### src/rtl/axi4_burst_master.sv
// ---------------------------------------------------------------------------
// axi4_burst_master
//
// Single-outstanding AXI4 master serving cache refills and write-backs.
// A rising edge on i_start_read issues one INCR read burst of a full cache
// block and streams every accepted beat out on o_rdata/o_rdata_valid. A
// rising edge on i_start_write issues one INCR write burst from a block-wide
// buffer captured at the start. Completion is reported by o_read_last (final
// read beat) and o_b_resp (write response).
//
// Handshake rule on every AXI channel: a transfer happens on a rising clk
// edge where valid and ready are both high; a valid, once raised, stays high
// with a stable payload until that edge.
//
// Ports:
//   clk, arstn            clock, asynchronous active-low reset
//   i_start_read/write    refill / write-back requests (edge triggered)
//   i_addr                block address (low offset bits ignored)
//   i_wdata_block         write-back block, word k at [32k+31:32k]
//   o_rdata, o_rdata_valid, o_read_last   read beat stream to the cache
//   o_b_resp              write completion pulse
//   o_err                 sticky error (bad resp or rlast mismatch)
//   o_ar_*, i_r_*, o_r_ready, o_aw_*, o_w_*, i_w_ready, i_b_*, o_b_ready
//                         AXI4 master channels
//   o_dbg_state           current FSM state for observation
// ---------------------------------------------------------------------------
module axi4_burst_master #(
   parameter int BLOCK_WORDS = 16,
   parameter int ADDR_WIDTH  = 64
) (
   input  logic                      clk,
   input  logic                      arstn,
   input  logic                      i_start_read,
   input  logic                      i_start_write,
   input  logic [ADDR_WIDTH-1:0]     i_addr,
   input  logic [32*BLOCK_WORDS-1:0] i_wdata_block,
   output logic [31:0]               o_rdata,
   output logic                      o_rdata_valid,
   output logic                      o_read_last,
   output logic                      o_b_resp,
   output logic                      o_err,
   // AR channel
   output logic                      o_ar_valid,
   input  logic                      i_ar_ready,
   output logic [ADDR_WIDTH-1:0]     o_ar_addr,
   output logic [7:0]                o_ar_len,
   output logic [2:0]                o_ar_size,
   output logic [1:0]                o_ar_burst,
   // R channel
   input  logic                      i_r_valid,
   output logic                      o_r_ready,
   input  logic [31:0]               i_r_data,
   input  logic                      i_r_last,
   input  logic [1:0]                i_r_resp,
   // AW channel
   output logic                      o_aw_valid,
   input  logic                      i_aw_ready,
   output logic [ADDR_WIDTH-1:0]     o_aw_addr,
   output logic [7:0]                o_aw_len,
   output logic [2:0]                o_aw_size,
   output logic [1:0]                o_aw_burst,
   // W channel
   output logic                      o_w_valid,
   input  logic                      i_w_ready,
   output logic [31:0]               o_w_data,
   output logic [3:0]                o_w_strb,
   output logic                      o_w_last,
   // B channel
   input  logic                      i_b_valid,
   output logic                      o_b_ready,
   input  logic [1:0]                i_b_resp,
   // Observation
   output logic [2:0]                o_dbg_state
);

   localparam int CW = $clog2(BLOCK_WORDS);
   localparam logic [CW-1:0]         LAST     = CW'(BLOCK_WORDS - 1);
   localparam logic [7:0]            BURST_LEN = 8'(BLOCK_WORDS - 1);
   localparam logic [ADDR_WIDTH-1:0] OFF_MASK = ADDR_WIDTH'(BLOCK_WORDS * 4 - 1);

   typedef enum logic [2:0] {
      S_IDLE = 3'd0,
      S_AR   = 3'd1,
      S_R    = 3'd2,
      S_AW   = 3'd3,
      S_W    = 3'd4,
      S_B    = 3'd5
   } state_e;

   state_e                    state_q, state_d;
   logic                      rd_cur_q, rd_prev_q;
   logic                      wr_cur_q, wr_prev_q;
   logic [CW-1:0]             cnt_q, cnt_d;
   logic [ADDR_WIDTH-1:0]     addr_q, addr_d;
   logic [32*BLOCK_WORDS-1:0] wbuf_q, wbuf_d;
   logic                      err_q, err_d;
   logic [31:0]               rdata_q, rdata_d;
   logic                      rdata_valid_q, rdata_valid_d;
   logic                      read_last_q, read_last_d;
   logic                      b_resp_q, b_resp_d;
   logic                      ar_valid_q, ar_valid_d;
   logic                      aw_valid_q, aw_valid_d;
   logic                      w_valid_q, w_valid_d;
   logic [31:0]               w_data_q, w_data_d;
   logic                      w_last_q, w_last_d;

   logic rd_edge, wr_edge, cnt_is_last;

   // Edges come from the registered copies, so a start held high only
   // fires once and an edge is seen one cycle after the input rises.
   assign rd_edge     = rd_cur_q & ~rd_prev_q;
   assign wr_edge     = wr_cur_q & ~wr_prev_q;
   assign cnt_is_last = (cnt_q == LAST);

   always_ff @(posedge clk or negedge arstn) begin
      if (!arstn) begin
         state_q       <= S_IDLE;
         rd_cur_q      <= 1'b0;
         rd_prev_q     <= 1'b0;
         wr_cur_q      <= 1'b0;
         wr_prev_q     <= 1'b0;
         cnt_q         <= '0;
         addr_q        <= '0;
         wbuf_q        <= '0;
         err_q         <= 1'b0;
         rdata_q       <= '0;
         rdata_valid_q <= 1'b0;
         read_last_q   <= 1'b0;
         b_resp_q      <= 1'b0;
         ar_valid_q    <= 1'b0;
         aw_valid_q    <= 1'b0;
         w_valid_q     <= 1'b0;
         w_data_q      <= '0;
         w_last_q      <= 1'b0;
      end else begin
         state_q       <= state_d;
         rd_cur_q      <= i_start_read;
         rd_prev_q     <= rd_cur_q;
         wr_cur_q      <= i_start_write;
         wr_prev_q     <= wr_cur_q;
         cnt_q         <= cnt_d;
         addr_q        <= addr_d;
         wbuf_q        <= wbuf_d;
         err_q         <= err_d;
         rdata_q       <= rdata_d;
         rdata_valid_q <= rdata_valid_d;
         read_last_q   <= read_last_d;
         b_resp_q      <= b_resp_d;
         ar_valid_q    <= ar_valid_d;
         aw_valid_q    <= aw_valid_d;
         w_valid_q     <= w_valid_d;
         w_data_q      <= w_data_d;
         w_last_q      <= w_last_d;
      end
   end

   always_comb begin
      state_d       = state_q;
      cnt_d         = cnt_q;
      addr_d        = addr_q;
      wbuf_d        = wbuf_q;
      err_d         = err_q;
      rdata_d       = rdata_q;
      rdata_valid_d = 1'b0;
      read_last_d   = 1'b0;
      b_resp_d      = 1'b0;

      case (state_q)
         S_IDLE: begin
            // Write-back takes priority; a simultaneous read edge is lost.
            if (wr_edge) begin
               addr_d  = i_addr & ~OFF_MASK;
               wbuf_d  = i_wdata_block;
               state_d = S_AW;
            end else if (rd_edge) begin
               addr_d  = i_addr & ~OFF_MASK;
               state_d = S_AR;
            end
         end
         S_AR: begin
            if (ar_valid_q && i_ar_ready) begin
               state_d = S_R;
               cnt_d   = '0;
            end
         end
         S_R: begin
            if (i_r_valid) begin
               rdata_d       = i_r_data;
               rdata_valid_d = 1'b1;
               // Completion follows our own count; a slave rlast that
               // disagrees is only flagged.
               if (i_r_last != cnt_is_last) err_d = 1'b1;
               if (i_r_resp != 2'b00)       err_d = 1'b1;
               if (cnt_is_last) begin
                  read_last_d = 1'b1;
                  state_d     = S_IDLE;
               end else begin
                  cnt_d = cnt_q + CW'(1);
               end
            end
         end
         S_AW: begin
            if (aw_valid_q && i_aw_ready) begin
               state_d = S_W;
               cnt_d   = '0;
            end
         end
         S_W: begin
            if (w_valid_q && i_w_ready) begin
               if (cnt_is_last) state_d = S_B;
               else             cnt_d   = cnt_q + CW'(1);
            end
         end
         S_B: begin
            if (i_b_valid) begin
               b_resp_d = 1'b1;
               if (i_b_resp != 2'b00) err_d = 1'b1;
               state_d = S_IDLE;
            end
         end
         default: state_d = S_IDLE;
      endcase

      // Registered channel outputs are computed from the next state so they
      // line up with it; the W payload follows the next counter value and
      // therefore holds still while the slave stalls.
      ar_valid_d = (state_d == S_AR);
      aw_valid_d = (state_d == S_AW);
      w_valid_d  = (state_d == S_W);
      w_data_d   = wbuf_d[{cnt_d, 5'd0} +: 32];
      w_last_d   = (state_d == S_W) && (cnt_d == LAST);
   end

   assign o_rdata       = rdata_q;
   assign o_rdata_valid = rdata_valid_q;
   assign o_read_last   = read_last_q;
   assign o_b_resp      = b_resp_q;
   assign o_err         = err_q;

   assign o_ar_valid = ar_valid_q;
   assign o_ar_addr  = addr_q;
   assign o_ar_len   = BURST_LEN;
   assign o_ar_size  = 3'b010;
   assign o_ar_burst = 2'b01;

   assign o_r_ready  = (state_q == S_R);

   assign o_aw_valid = aw_valid_q;
   assign o_aw_addr  = addr_q;
   assign o_aw_len   = BURST_LEN;
   assign o_aw_size  = 3'b010;
   assign o_aw_burst = 2'b01;

   assign o_w_valid  = w_valid_q;
   assign o_w_data   = w_data_q;
   assign o_w_strb   = 4'hF;
   assign o_w_last   = w_last_q;

   assign o_b_ready  = (state_q == S_B);

   assign o_dbg_state = state_q;

endmodule

### config.mk
export PLATFORM = asap7
export DESIGN_NAME = axi4_burst_master
export DESIGN_NICKNAME = d
export VERILOG_FILES = /design/src/rtl/axi4_burst_master.sv
export SDC_FILE = /design/constraint.sdc
export NUM_CORES = 1
export LEC_CHECK = 0
export BUFFER_PORTS_ARGS = -buffer_cell BUFx2_ASAP7_75t_R
export CORE_MARGIN = 2.5
export CORE_UTILIZATION = 23
export CORNER = BC
export CTS_CLUSTER_SIZE = 24
export DETAILED_ROUTE_END_ITERATION = 12
export GPL_TIMING_DRIVEN = 0
export PLACE_DENSITY = 0.41
export SETUP_SLACK_MARGIN = 2.0
export SLEW_MARGIN = 10
export SYNTH_ARGS = -nofsm -noshare
export SYNTH_HDL_FRONTEND = slang
export SYNTH_SLANG_ARGS = --single-unit
### constraint.sdc
# times in ps, capacitances in fF
create_clock -name clk -period 660 [get_ports clk]
set_input_delay 33 -clock clk [delete_from_list [all_inputs] [get_ports clk]]
set_output_delay 33 -clock clk [all_outputs]
set_load 0.5 [all_outputs]
## After elaboration in Yosys (flattened, before gate mapping)

Index checks and enable logic that the tools add are counted.

| storage, ports and cells | value |
|---|---|
| register bits after elaboration | 659 |
| bits in latches | 0 |
| bits in writable memories | 0 |
| memory bits (read-only) | 0 |
| bits of input ports | 622 |
| output and inout bits | 235 |
| logic and storage cells | 84 |
| memories kept | 0 |

| operators by class | value |
|---|---|
| add/sub/neg operators | 1 |
| multiply operators | 0 |
| div/mod/pow operators | 0 |
| order comparisons | 0 |
| eq/ne operators | 15 |
| shift-type cells | 1 |
| muxes and demuxes | 33 |
| bitwise operators | 4 |
| reduce and logical (&&, ||, !) cells | 12 |

Operators with widths:

| cell | count |
|---|---|
| two-way mux 512 bit | 2 |
| variable part select 512 x 10 -> 32 bit | 1 |
| two-way mux 64 bit | 2 |
| two-way mux 3 bit | 9 |
| two-way mux 4 bit | 5 |
| one-hot mux 3 bit (6 select lines) | 1 |
| one-hot mux 4 bit (4 select lines) | 1 |
| two-way mux 1 bit | 12 |
| == test 3 x 2 -> 1 bit (second input constant) | 3 |
| == test 3 bit (second input constant) | 3 |
| == test 4 bit (second input constant) | 2 |
| nonzero test 2 bit | 4 |
| == test 3 x 1 -> 1 bit (second input constant) | 2 |
| AND reduction 5 bit | 1 |
| adder 4 x 1 -> 4 bit (second input constant) | 1 |
| logical AND 1 bit | 4 |
| inequality test 2 bit (second input constant) | 2 |
| AND reduction 2 bit | 2 |
| zero test 3 bit | 1 |
| inequality test 3 x 1 -> 1 bit (second input constant) | 1 |
| AND 1 bit | 2 |
| inequality test 2 x 1 -> 1 bit (second input constant) | 1 |
| inverter 1 bit | 2 |
| one-hot mux 1 bit (2 select lines) | 1 |
| inequality test 1 bit | 1 |

## Logic depth before layout (Yosys ltp)

Gate-level depths: netlist of run 1.

| logic depth | value |
|---|---|
| word-level depth | 7 |
| mapped depth | 14 |
| mapped depth without buffers | 12 |

## Worst setup path before layout of run 1

No wires, ideal clock.

| path | value |
|---|---|
| kind | register to register |
| from | register state_q[2] (netlist: o_dbg_state[2]) |
| to | register w_data_q[29] (netlist: o_w_data[29]) |
| library setup time | 6.0 ps |
| arrival | 301.7 ps |
| data required time | 654.0 ps |
| path slack | 352.3 ps |
| cell stages (with the launch flop) | 15 |
| path buffers | 2 |
| clock period less this slack | 307.7 ps |
| cells stage by stage | DFFASRHQNx1 > INVx3 > OR3x2 > INVx3 > NAND2x2 > INVx3 > OR2x2 > OA211x2 > AOI221x1 > INVx2 > BUFx4f > BUFx2 > AO21x1 > OA211x2 > OR4x1 |

| on the way | value |
|---|---|
| word-level cells in the longest chain between the ends | 3 |
| elaborated cells on any way between the ends | 8 |
| classes of those cells | eq/ne: 4; shift: 1; mux: 2; reduce/logical: 1 |

RTL lines:

| item | line | source |
|---|---|---|
| start, declared | 90 | `state_e state_q, state_d;` |
| start signal, assigned | 136 | `state_q <= state_d;` |
| == test 3 x 2 -> 1 bit | - |  |
| named net o_r_ready | 51 | `output logic o_r_ready,` |
| one-hot mux 4 bit (4 select lines) | 168 | `case (state_q)` |
| variable part select 512 x 10 -> 32 bit | 230 | `w_data_d = wbuf_d[{cnt_d, 5'd0} +: 32];` |
| named net w_data_d[29] | 104 | `logic [31:0] w_data_q, w_data_d;` |
| end signal, assigned | 152 | `w_data_q <= w_data_d;` |
| end, declared | 104 |  |

The timed path passes the listed nets, and every way through them passes these cells.
A chain may end at the register's enable or synchronous reset.

## Worst setup path in the final report of run 1

| path | value |
|---|---|
| from | register state_q[1] (netlist: o_dbg_state[1]) |
| to | register w_data_q[20] (netlist: o_w_data[20]) |

| on the way | value |
|---|---|
| word-level cells in the longest chain between the ends | 3 |
| elaborated cells on any way between the ends | 8 |
| classes of those cells | eq/ne: 4; shift: 1; mux: 2; reduce/logical: 1 |

RTL lines:

| item | line | source |
|---|---|---|
| zero test 3 bit | 168 |  |
| two-way mux 512 bit | 168 |  |
| named net wbuf_d[276] | 95 | `logic [32*BLOCK_WORDS-1:0] wbuf_q, wbuf_d;` |
| variable part select 512 x 10 -> 32 bit | 230 |  |
| named net w_data_d[20] | 104 |  |

The timed path passes the listed nets, and every way through them passes these cells.

==> results of run 1 <==
-- cell families (layout without fill, tap and decap cells) --
family                    Yosys count  count (layout)  share of synthesized area
xor gates and xnor gates            1               1                   0.000334
other                               2             695                   0.000182
AOI/OAI and AO/OA                 994             994                      0.247
and+or+nand+nor                   937             937                      0.172
DFF                               653             653                      0.516
buffers and inverters             481            3160                     0.0646
-- worst max-delay path, delay by kind of cell, from the launching register on --
kind | cells | cell delay [ps]
AND/OR/NAND/NOR | 3 | 81
flip-flops | 1 | 39
AO/OA/AOI/OAI | 3 | 79
buffers and inverters | 5 | 173
-- path summary, 6_finish.rpt --
kind,start,end,slack (ps),depth (start not counted)
setup / recovery,o_dbg_state[1],o_w_data[20],250,11
hold / removal,i_wdata_block[500],wbuf_q[500],3,5
setup reg to reg,o_dbg_state[1],o_w_data[20],250,11
hold reg to reg,rd_cur_q,rd_prev_q,34,1
max in group asynchronous,arstn,wbuf_q[143],366,7
min in group asynchronous,arstn,o_rdata[11],12,4
-- power by group through the flow --
stage / Combinational, W / Clock (W) / Sequential [W]
floorplan: 0.00354 / 0 / 0.00299
global placement: 0.00464 / 0 / 0.00311
detailed placement: 0.00465 / 0 / 0.00301
CTS: 0.00522 / 0.00156 / 0.00298
global route: 0.00584 / 0.00160 / 0.00301
finish: 0.00558 / 0.00153 / 0.00298
-- metal layers --
layer / GRT usage / wire, um / up-vias
M4: 0.0446 / 2230 / 465
M5: 0.0280 / 1040 / 6
M3: 0.195 / 10400 / 2439
M7: 0 / 0 / -
M1: - / - / 16100
M2: 0.219 / 8830 / 25600
M6: 0 / 7 / 2
-- timing repair --
action                                 in CTS  in global routing
gates resized for setup                     0                  0
endpoints found under the hold margin     752                276
hold buffers                             1015                778
-- state kept, by name, summed over array words and instances, names as in the netlist --
register       flops
rd_prev_q          1
o_err              1
o_rdata_valid      1
o_w_data          32
o_dbg_state        3
o_aw_valid         1
o_w_last           1
wbuf_q           512
cnt_q              4
o_w_valid          1
o_b_resp           1
wr_cur_q           1
o_ar_valid         1
o_rdata           32
o_ar_addr         58
wr_prev_q          1
o_read_last        1
rd_cur_q           1
-- per-stage QoR --
| stage | instance area [um2] | total power (W) | setup TNS [ps] |
|---|---|---|---|
| after floorplan | 510 | 0.00652 | 0 |
| after global routing | 736 | 0.0104 | 0 |
| after detailed placement | 584 | 0.00767 | 0 |
| final | 736 | 0.0101 | 0 |
| after CTS | 680 | 0.00976 | 0 |
| after global placement | 581 | 0.00775 | -189850 |
-- placed cells by master, fill, tap and decap left out, types with 2 or more instances in the layout --
cell	n
INVx3	7
BUFx24	36
AOI21x1	2
OR2x2	8
BUFx2	2928
BUFx8	9
BUFx4f	2
AO211x2	104
INVx8	2
AND3x1	4
OA21x2	519
OA211x2	109
BUFx12	6
OAI21x1	2
AO21x1	193
AND2x2	294
INVx2	4
BUFx16f	13
TIELOx1	26
NOR2x1	63
NAND2x1	526
BUFx3	6
INVx1	144
OR4x1	32
AOI211x1	48
DFFASRHQNx1	653
OA33x2	12
AND4x1	3
OR3x1	4
TIEHIx1	669
-- layout make-up --
class                           count  share of cell area
Buffer                            329              0.0328
Clock buffer                       62              0.0281
Clock inverter                      8             0.00174
Inverter                          152             0.00927
Multi-Input combinational cell   1932               0.273
Sequential cell                   653               0.336
Tap cell                          421              0.0167
Tie cell                          695              0.0413
Timing Repair Buffer             2609               0.261
==> flow_metrics.env, run 1 <==
export IMPL_max_transition_margin=-0.0902
export IMPL_max_vdd_ir_drop_mv=3.19
export IMPL_fin_crit_sh=0.621
export IMPL_floorplan_die_width_um=50.7
export IMPL_power_frac_seq=0.295
export IMPL_die_span_y_um=50.7
export IMPL_synthArstFlopShare=1.00
export IMPL_final_cells=6861
export IMPL_cts_tree="done"
export IMPL_power_internal_w=0.00668
export IMPL_yosys_cell_count_top_type="DFFASRHQNx1"
export IMPL_layout_min_cycle_time_ps=410
export IMPL_slowest_stage="BUFx2"
export IMPL_timing_final_ws_setup_ps=250
export IMPL_design_final_nets=7035
export IMPL_place_congestion=0.590
export IMPL_drtAntennaViolNets=0
export IMPL_initial_core_util=0.232
export IMPL_yosysTopAreaCellShare=0.516
export IMPL_leakagePower_nw=383
export IMPL_worstSkewPairLatency_ps=78
export IMPL_via_per_inst=6.50
export IMPL_cts_htree_levels=2
export IMPL_netSwitchingPower_w=0.00341
export IMPL_drt_wirelength_per_cell_um=3.28
export IMPL_dr_total_vias=44600
export IMPL_grt_pass1_wl_mm=29.2
export IMPL_detail_route_first_pass_iterations=4
export IMPL_globalRouteTotalUtil=0.0993
export IMPL_ys_ff_latch=653
export IMPL_clock_skews_ps=10.3
export IMPL_outcome="finished, violations left"
export IMPL_critical_path_class="reg2reg"
export IMPL_path_cells="BUFx2 > NAND2x1 > OR4x1 > BUFx2 > BUFx2 > BUFx2 > BUFx2 > OA21x2 > AO211x2 > OA211x2 > OR4x1"
export IMPL_finalMaxSlewViolations=29
export IMPL_place_ws_ps=255
export IMPL_num_rows=168
export IMPL_comb_power_share=0.553
export IMPL_avgSynthCellArea_um2=0.156
export IMPL_synth_cell_types=34
export IMPL_grt_setup_unrepaired="false"
export IMPL_drv_cap=0
export IMPL_global_route_overflow_total=0
export IMPL_setup_violations_final=0
export IMPL_post_cts_setup_buffer_count=0
export IMPL_hold_path_class="in2reg"
export IMPL_dpl_hpwl_mm=17.5
export IMPL_fraction_of_layout_instances_using_a_drive_strength_above_1=0.631
export IMPL_cts_clk_slew_worst_paths_ps=21
export IMPL_area_of_all_sequential_standard_cells_um2=248
export IMPL_synthCells=3068
export IMPL_failed_checks="max-slew violations"
export IMPL_final_hold_vios=0
export IMPL_floorplan_core_area_um2=2070
export IMPL_clockRootBuffer="BUFx16f"
export IMPL_crit_path_max_incr_delay_ps=43
export IMPL_pwr_density_cell_nw_per_um2=13700
export IMPL_crit_path_end_kind="flip-flop"
export IMPL_ys_top_cells_by_area="DFFASRHQNx1 52%, OA21x2 11%, NAND2x1 9.6%"
export IMPL_switching_share=0.338
export IMPL_final_fill_count=10700
export IMPL_sequential_to_total_area_share_from_yosys_stat=0.516
export IMPL_worst_endpoint_required_ps=725
export IMPL_placement_io_buffers=808
export IMPL_synth_ff_type="DFFASRHQNx1"
export IMPL_timing_hold_ws_ps=3.08
export IMPL_cts_buffers_inserted=41
export IMPL_ys_top_cells_by_count="653 x DFFASRHQNx1, 526 x NAND2x1, 519 x OA21x2"
export IMPL_drt_iter0_drc=739
export IMPL_floorplan_die_area_um2=2570
export IMPL_fmax_mhz=2440
export IMPL_pin_count_of_the_biggest_net_entering_global_routing=95
export IMPL_wirelength_mm=22.5
export IMPL_antenna_cells_inserted=0
export IMPL_worst_slew_pin_transition_ps=349
export IMPL_synthesis_yosys_warnings=1
export IMPL_number_of_cells_after_detailed_placement=4998
export IMPL_first_global_vias=36800
export IMPL_clock_sinks=653
export IMPL_post_route_util=0.356
export IMPL_clock_power_share=0.152
export IMPL_multi_input_area_um2=201
export IMPL_startpoint_type="flip-flop"
export IMPL_ioPinCount=857
export IMPL_worst_path_most_repeated_cell="BUFx2"
export IMPL_cell_area_synth_um2=480
export IMPL_worst_path_max_fanout=10
export IMPL_timing_critical_path_arrival_ps=475
export IMPL_drc_markers=0
export IMPL_synth_largest_area_cell="DFFASRHQNx1"
export IMPL_area_delta_synth_final_pct=53.5
export IMPL_cts_path_max_buffers=3
No activity file was read; power rests on OpenSTA's default activity.
==> run 2, diff against run 1 <==
==> constraint.sdc (replaced) <==
# times in ps, capacitances in fF
create_clock -name clk -period 420 [get_ports clk]
set_input_delay 21 -clock clk [delete_from_list [all_inputs] [get_ports clk]]
set_output_delay 21 -clock clk [all_outputs]
set_load 0.5 [all_outputs]
==> run 2 against run 1 <==
The run still ends with max-slew violations unresolved. Clock skew is 1.3 ps higher. Final cell count is 6.5% higher. First-iteration DRC count is 4.9% higher.
==> flow_metrics.env, run 2 (synthesis results as in run 1) <==
export IMPL_post_layout_total_power_w=0.0160
export IMPL_clock_sinks=653
export IMPL_number_of_cells_after_detailed_placement=4998
export IMPL_timing_critical_path_arrival_ps=465
export IMPL_startpoint_type="flip-flop"
export IMPL_crit_path_end_kind="flip-flop"
export IMPL_global_route_overflow_total=0
export IMPL_area_delta_synth_final_pct=60.4
export IMPL_failed_checks="max-slew violations"
export IMPL_hold_path_class="in2reg"
export IMPL_commonest_non_fill_non_tap_cells_in_the_layout="3,363 x BUFx2, 669 x TIEHIx1, 653 x DFFASRHQNx1"
export IMPL_layout_min_cycle_time_ps=401
export IMPL_first_global_vias=36800
export IMPL_setup_violations_final=0
export IMPL_detail_route_first_pass_iterations=4
export IMPL_pin_count_of_the_biggest_net_entering_global_routing=95
export IMPL_detailed_place_area_um2=584
export IMPL_m4RoutedLength_mm=2.31
export IMPL_cts_htree_levels=2
export IMPL_ioPinCount=857
export IMPL_pwr_density_cell_nw_per_um2=20800
export IMPL_drv_cap=0
export IMPL_final_hold_vios=0
export IMPL_floorplan_die_width_um=50.7
export IMPL_fmax_mhz=2490
export IMPL_route_m3_wl_mm=10.7
export IMPL_dpl_hpwl_mm=17.5
export IMPL_final_fill_count=10600
export IMPL_clock_skews_ps=11.6
export IMPL_cts_tree="done"
export IMPL_globalRouteTotalUtil=0.0993
export IMPL_hold_start="i_wdata_block[97]"
export IMPL_clockRootBuffer="BUFx16f"
export IMPL_timing_hold_ws_ps=0.721
export IMPL_dr_total_vias=46700
export IMPL_cts_buffers_inserted=41
export IMPL_worst_path_most_repeated_cell="INVx3"
export IMPL_die_span_y_um=50.7
export IMPL_final_common_cell="BUFx2"
export IMPL_max_transition_margin=-0.122
export IMPL_floorplan_die_area_um2=2570
export IMPL_largest_reg_flops=512
export IMPL_cts_path_max_buffers=3
export IMPL_outcome="finished, violations left"
export IMPL_fraction_of_layout_instances_using_a_drive_strength_above_1=0.655
export IMPL_place_congestion=0.590
export IMPL_design_final_nets=7480
export IMPL_floorplan_core_area_um2=2070
export IMPL_grt_pass1_wl_mm=29.2
export IMPL_fin_crit_sh=0.955
export IMPL_worst_path_max_fanout=10
export IMPL_worstSkewPairLatency_ps=79
export IMPL_max_vdd_ir_drop_mv=5.05
export IMPL_registers_top_by_ff_count="wbuf_q"
export IMPL_drtAntennaViolNets=0
export IMPL_critical_path_startpoint="o_dbg_state[2]"
export IMPL_path_cells="INVx3 > OR3x2 > INVx3 > NAND2x2 > INVx3 > OR2x2 > OA211x2 > AOI221x1 > INVx2 > BUFx4f > BUFx3 > AO211x2 > OA211x2 > OR4x1"
export IMPL_drc_markers=0
export IMPL_crit_path_max_incr_delay_ps=55
export IMPL_num_rows=168
export IMPL_slowest_stage="DFFASRHQNx1"
export IMPL_critical_path_class="reg2reg"
export IMPL_final_setup_tns_ps=0
export IMPL_finalMaxSlewViolations=33
export IMPL_detail_route_wirelength_m2_mm=8.90
export IMPL_initial_core_util=0.232
export IMPL_worst_endpoint_required_ps=484
export IMPL_via_per_inst=6.40
export IMPL_worstReg2RegStart="o_dbg_state[2]"
export IMPL_leakagePower_nw=404
export IMPL_placement_io_buffers=808
export IMPL_drt_wirelength_per_cell_um=3.14
export IMPL_cts_clk_slew_worst_paths_ps=15
export IMPL_drt_iter0_drc=775
export IMPL_wirelength_mm=23.0
export IMPL_final_cell_area_um2=769
export IMPL_final_cells=7306
export IMPL_antenna_cells_inserted=0
export IMPL_worst_slew_pin_transition_ps=359
export IMPL_grt_setup_unrepaired="false"
[run 2: worst max-delay path: cells and delay by family, from the launching register on]
family                 cells  cell delay (ps)
and+or+nand+nor            4               87
AOI/OAI and AO/OA          4              116
DFF                        1               55
buffers and inverters      6              111
[run 2: final timing paths]
path,end,slack [ps],cells after the start
max in group asynchronous,wbuf_q[140],121,8
worst min-delay path,wbuf_q[97],0.7,5
worst max register to register,o_w_data[20],19,14
worst min register to register,rd_prev_q,34,1
worst max-delay path,o_w_data[20],19,14
min in group asynchronous,o_rdata[11],11,5
[run 2: area by class of cell]
type	instances	area, um2	area share
timing repair buffer	3054	225	0.292
clock inverter	8	1.28	0.00167
multi-input combinational	1932	201	0.261
tap	421	12.3	0.0160
inverter	152	6.82	0.00887
tie	695	30.4	0.0395
sequential	653	248	0.322
clock buffer	62	20.7	0.0269
buffer	329	24.2	0.0315
[run 2: what timing repair did]
action,CTS,global route
gates resized for setup,0,6
hold buffers,1016,1218
hold endpoints to repair,830,618
setup buffers,0,4
endpoints found under the setup margin,0,30
[run 2: per-stage QoR]
| step | util | worst slack [ps] |
|---|---|---|
| after floorplan | - | 112 |
| after global placement | 0.281 | -617 |
| after detailed placement | 0.282 | 15.4 |
| after CTS | 0.329 | 4.93 |
| after global routing | 0.372 | 4.07 |
| final | 0.372 | 18.9 |
[run 2: power by group]
| group | total (W) | switching (W) | internal [W] |
|---|---|---|---|
| Sequential | 0.00469 | 0.000524 | 0.00416 |
| Clock | 0.00241 | 0.000944 | 0.00147 |
| Combinational | 0.00892 | 0.00394 | 0.00498 |
[run 2: metal layers]
| metal | vias up | GRT usage |
|---|---|---|
| M4 | 450 | 0.0445 |
| M3 | 2576 | 0.195 |
| M1 | 17000 | - |
| M2 | 26700 | 0.219 |
| M5 | 2 | 0.0280 |
| M6 | 2 | 0 |
| M7 | - | 0 |
==> run 3, diff against run 2 <==
--- a/config.mk
+++ b/config.mk
@@ -12,7 +12,7 @@
 export CTS_CLUSTER_SIZE = 24
 export DETAILED_ROUTE_END_ITERATION = 12
 export GPL_TIMING_DRIVEN = 0
-export PLACE_DENSITY = 0.41
+export PLACE_DENSITY = 0.4
 export SETUP_SLACK_MARGIN = 2.0
 export SLEW_MARGIN = 10
 export SYNTH_ARGS = -nofsm -noshare
==> run 3 against run 2 <==
The flow finishes with violations (negative hold slack, max-slew violations). Utilization hardly changed. Wire length fell by 0.16%. Flip-flop and latch count unchanged. Die area stayed put. Fmax about the same. Sequential share of layout area about the same. Clock skew is 1.9 ps lower. Final cell count is essentially flat. Largest cell class unchanged. Critical path depth unchanged. Worst hold slack got worse by 1.8 ps. Via count rose by 0.11%.
==> flow_metrics.env, run 3 (synthesis results as in run 1) <==
export IMPL_max_vdd_ir_drop_mv=4.97
export IMPL_clockRootBuffer="BUFx16f"
export IMPL_leakagePower_nw=404
export IMPL_startpoint_type="flip-flop"
export IMPL_comb_power_share=0.557
export IMPL_dpl_hpwl_mm=17.4
export IMPL_commonest_non_fill_non_tap_cells_in_the_layout="3,358 x BUFx2, 669 x TIEHIx1, 653 x DFFASRHQNx1"
export IMPL_initial_core_util=0.232
export IMPL_switching_share=0.338
export IMPL_clock_skews_ps=9.62
export IMPL_cp_depth=14
export IMPL_post_layout_total_power_w=0.0160
export IMPL_final_setup_tns_ps=0
export IMPL_grt_setup_unrepaired="false"
export IMPL_final_cells=7299
export IMPL_timing_critical_path_arrival_ps=464
export IMPL_netSwitchingPower_w=0.00540
export IMPL_slowest_stage="DFFASRHQNx1"
export IMPL_drv_cap=0
export IMPL_registers_top_by_ff_count="wbuf_q"
export IMPL_timing_hold_ws_ps=-1.06
export IMPL_layout_min_cycle_time_ps=401
export IMPL_via_per_inst=6.41
export IMPL_grt_pass1_wl_mm=29.0
export IMPL_drc_markers=0
export IMPL_wirelength_mm=22.9
export IMPL_r2r_setup_slack_ps=19
export IMPL_global_route_overflow_total=0
export IMPL_path_cells="INVx3 > OR3x2 > INVx3 > NAND2x2 > INVx3 > OR2x2 > OAI21x1 > INVx2 > BUFx2 > BUFx2 > BUFx2 > AO21x1 > OA211x2 > OR4x1"
export IMPL_pwr_density_cell_nw_per_um2=20800
export IMPL_worstReg2RegStart="o_dbg_state[2]"
export IMPL_timing_hold_worst_path_depth=5
export IMPL_power_frac_seq=0.293
export IMPL_placement_io_buffers=808
export IMPL_cts_buffers_inserted=41
export IMPL_area_of_all_sequential_standard_cells_um2=248
export IMPL_failed_checks="negative hold slack, max-slew violations"
export IMPL_cts_clk_slew_worst_paths_ps=19
export IMPL_design_final_nets=7475
export IMPL_max_transition_margin=-0.0890
export IMPL_hold_path_class="in2reg"
export IMPL_clock_power_share=0.150
export IMPL_critical_path_class="reg2reg"
export IMPL_cts_tree="done"
export IMPL_drtAntennaViolNets=0
export IMPL_finalMaxSlewViolations=38
export IMPL_place_congestion=0.583
export IMPL_antenna_cells_inserted=0
export IMPL_cts_htree_levels=2
export IMPL_fin_crit_sh=0.956
export IMPL_area_delta_synth_final_pct=60.2
export IMPL_number_of_cells_after_detailed_placement=4997
export IMPL_clock_sinks=653
export IMPL_cp_top_family="buffers and inverters"
export IMPL_critical_path_buf_inv_count=7
export IMPL_final_common_cell="BUFx2"
export IMPL_detail_route_first_pass_iterations=4
export IMPL_fmax_mhz=2490
export IMPL_drt_wirelength_per_cell_um=3.14
export IMPL_ioPinCount=857
export IMPL_worstSkewPairLatency_ps=76
export IMPL_floorplan_core_area_um2=2070
export IMPL_critical_path_startpoint="o_dbg_state[2]"
export IMPL_pin_count_of_the_biggest_net_entering_global_routing=105
export IMPL_cts_path_max_buffers=3
export IMPL_die_span_y_um=50.7
export IMPL_dr_total_vias=46800
export IMPL_first_global_vias=37000
export IMPL_largest_reg_flops=512
export IMPL_floorplan_die_width_um=50.7
export IMPL_crit_path_end_kind="flip-flop"
export IMPL_crit_path_max_incr_delay_ps=55
export IMPL_drt_iter0_drc=663
export IMPL_fraction_of_layout_instances_using_a_drive_strength_above_1=0.655
export IMPL_multi_input_area_um2=201
export IMPL_outcome="finished, violations left"
export IMPL_setup_violations_final=0
export IMPL_worst_path_max_fanout=10
export IMPL_reg2regPathDepth=14
export IMPL_final_fill_count=10600
export IMPL_r2r_end="o_w_data[0]"
export IMPL_num_rows=168
export IMPL_final_hold_vios=1
export IMPL_worst_setup_path_endpoint="o_w_data[0]"
export IMPL_globalRouteTotalUtil=0.0988
export IMPL_worst_endpoint_required_ps=483
export IMPL_power_internal_w=0.0106
export IMPL_worst_slew_pin_transition_ps=348
export IMPL_floorplan_die_area_um2=2570
==> run 3: cell count changes in the layout (fill, tap and decap cells not counted) <==
cell | previous run | this run
BUFx3 | 15 | 16
BUFx2 | 3363 | 3358
BUFx6f | 1 | 0
INVx5 | 1 | 2
BUFx16f | 13 | 11
BUFx24 | 36 | 37
CKINVDCx6p67 | 1 | 0
INVx3 | 7 | 4
INVx4 | 0 | 3
BUFx12 | 6 | 7
BUFx8 | 9 | 7
==> run 3: worst min-delay path, cell delays in order <==
cell and delay [ps]:
BUFx2 11, BUFx2 13, BUFx2 13, OA21x2 16, BUFx2 12
==> run 3: through the flow <==
| stage | setup WS, ps | utilization | cell area (um2) |
|---|---|---|---|
| 2_1_floorplan | 112 | - | 510 |
| 3_3_place_gp | -648 | 0.281 | 581 |
| 3_5_place_dp | 11.3 | 0.282 | 584 |
| 4_1_cts | 7.94 | 0.328 | 679 |
| 5_1_grt | 3.14 | 0.372 | 768 |
| 6_report | 18.5 | 0.372 | 768 |
==> run 3: cell type report <==
type                       count  area share
sequential                   653       0.322
timing repair buffer        3049       0.292
multi-input combinational   1932       0.262
tie                          695      0.0396
buffer                       329      0.0316
clock buffer                  60      0.0266
tap                          421      0.0160
inverter                     152     0.00888
clock inverter                 8     0.00140
==> run 3: how the worst min path moves through the flow <==
stage             endpoint  slack, ps                from
4_1_cts        wbuf_q[424]        -51  i_wdata_block[424]
3_3_place_gp      rd_cur_q         23        i_start_read
3_5_place_dp      rd_cur_q         23        i_start_read
5_1_grt        wbuf_q[118]         -5  i_wdata_block[118]
2_1_floorplan     cnt_q[0]          4               arstn
6_report       wbuf_q[186]         -1  i_wdata_block[186]
==> run 3: what timing repair did <==
action,4_1_cts,5_1_grt
hold endpoints to repair,753,618
endpoints found under the setup margin,0,25
setup buffers,0,3
resized for setup,0,7
hold buffers,1014,1217
==> run 3: routing by layer <==
metal / GRT usage / wire (um) / up-vias
M7: 0 / 0 / -
M6: 0 / 3 / 0
M5: 0.0263 / 1030 / 2
M4: 0.0457 / 2260 / 470
M3: 0.193 / 10600 / 2558
M2: 0.219 / 9070 / 26700
M1: - / - / 17000
==> run 3: power by group through the flow <==
stage | registers, W | logic [W] | clock network (W)
CTS | 0.00469 | 0.00819 | 0.00243
detailed placement | 0.00474 | 0.00730 | 0
finish | 0.00469 | 0.00890 | 0.00240
floorplan | 0.00470 | 0.00556 | 0
global route | 0.00474 | 0.00929 | 0.00250
global placement | 0.00490 | 0.00729 | 0
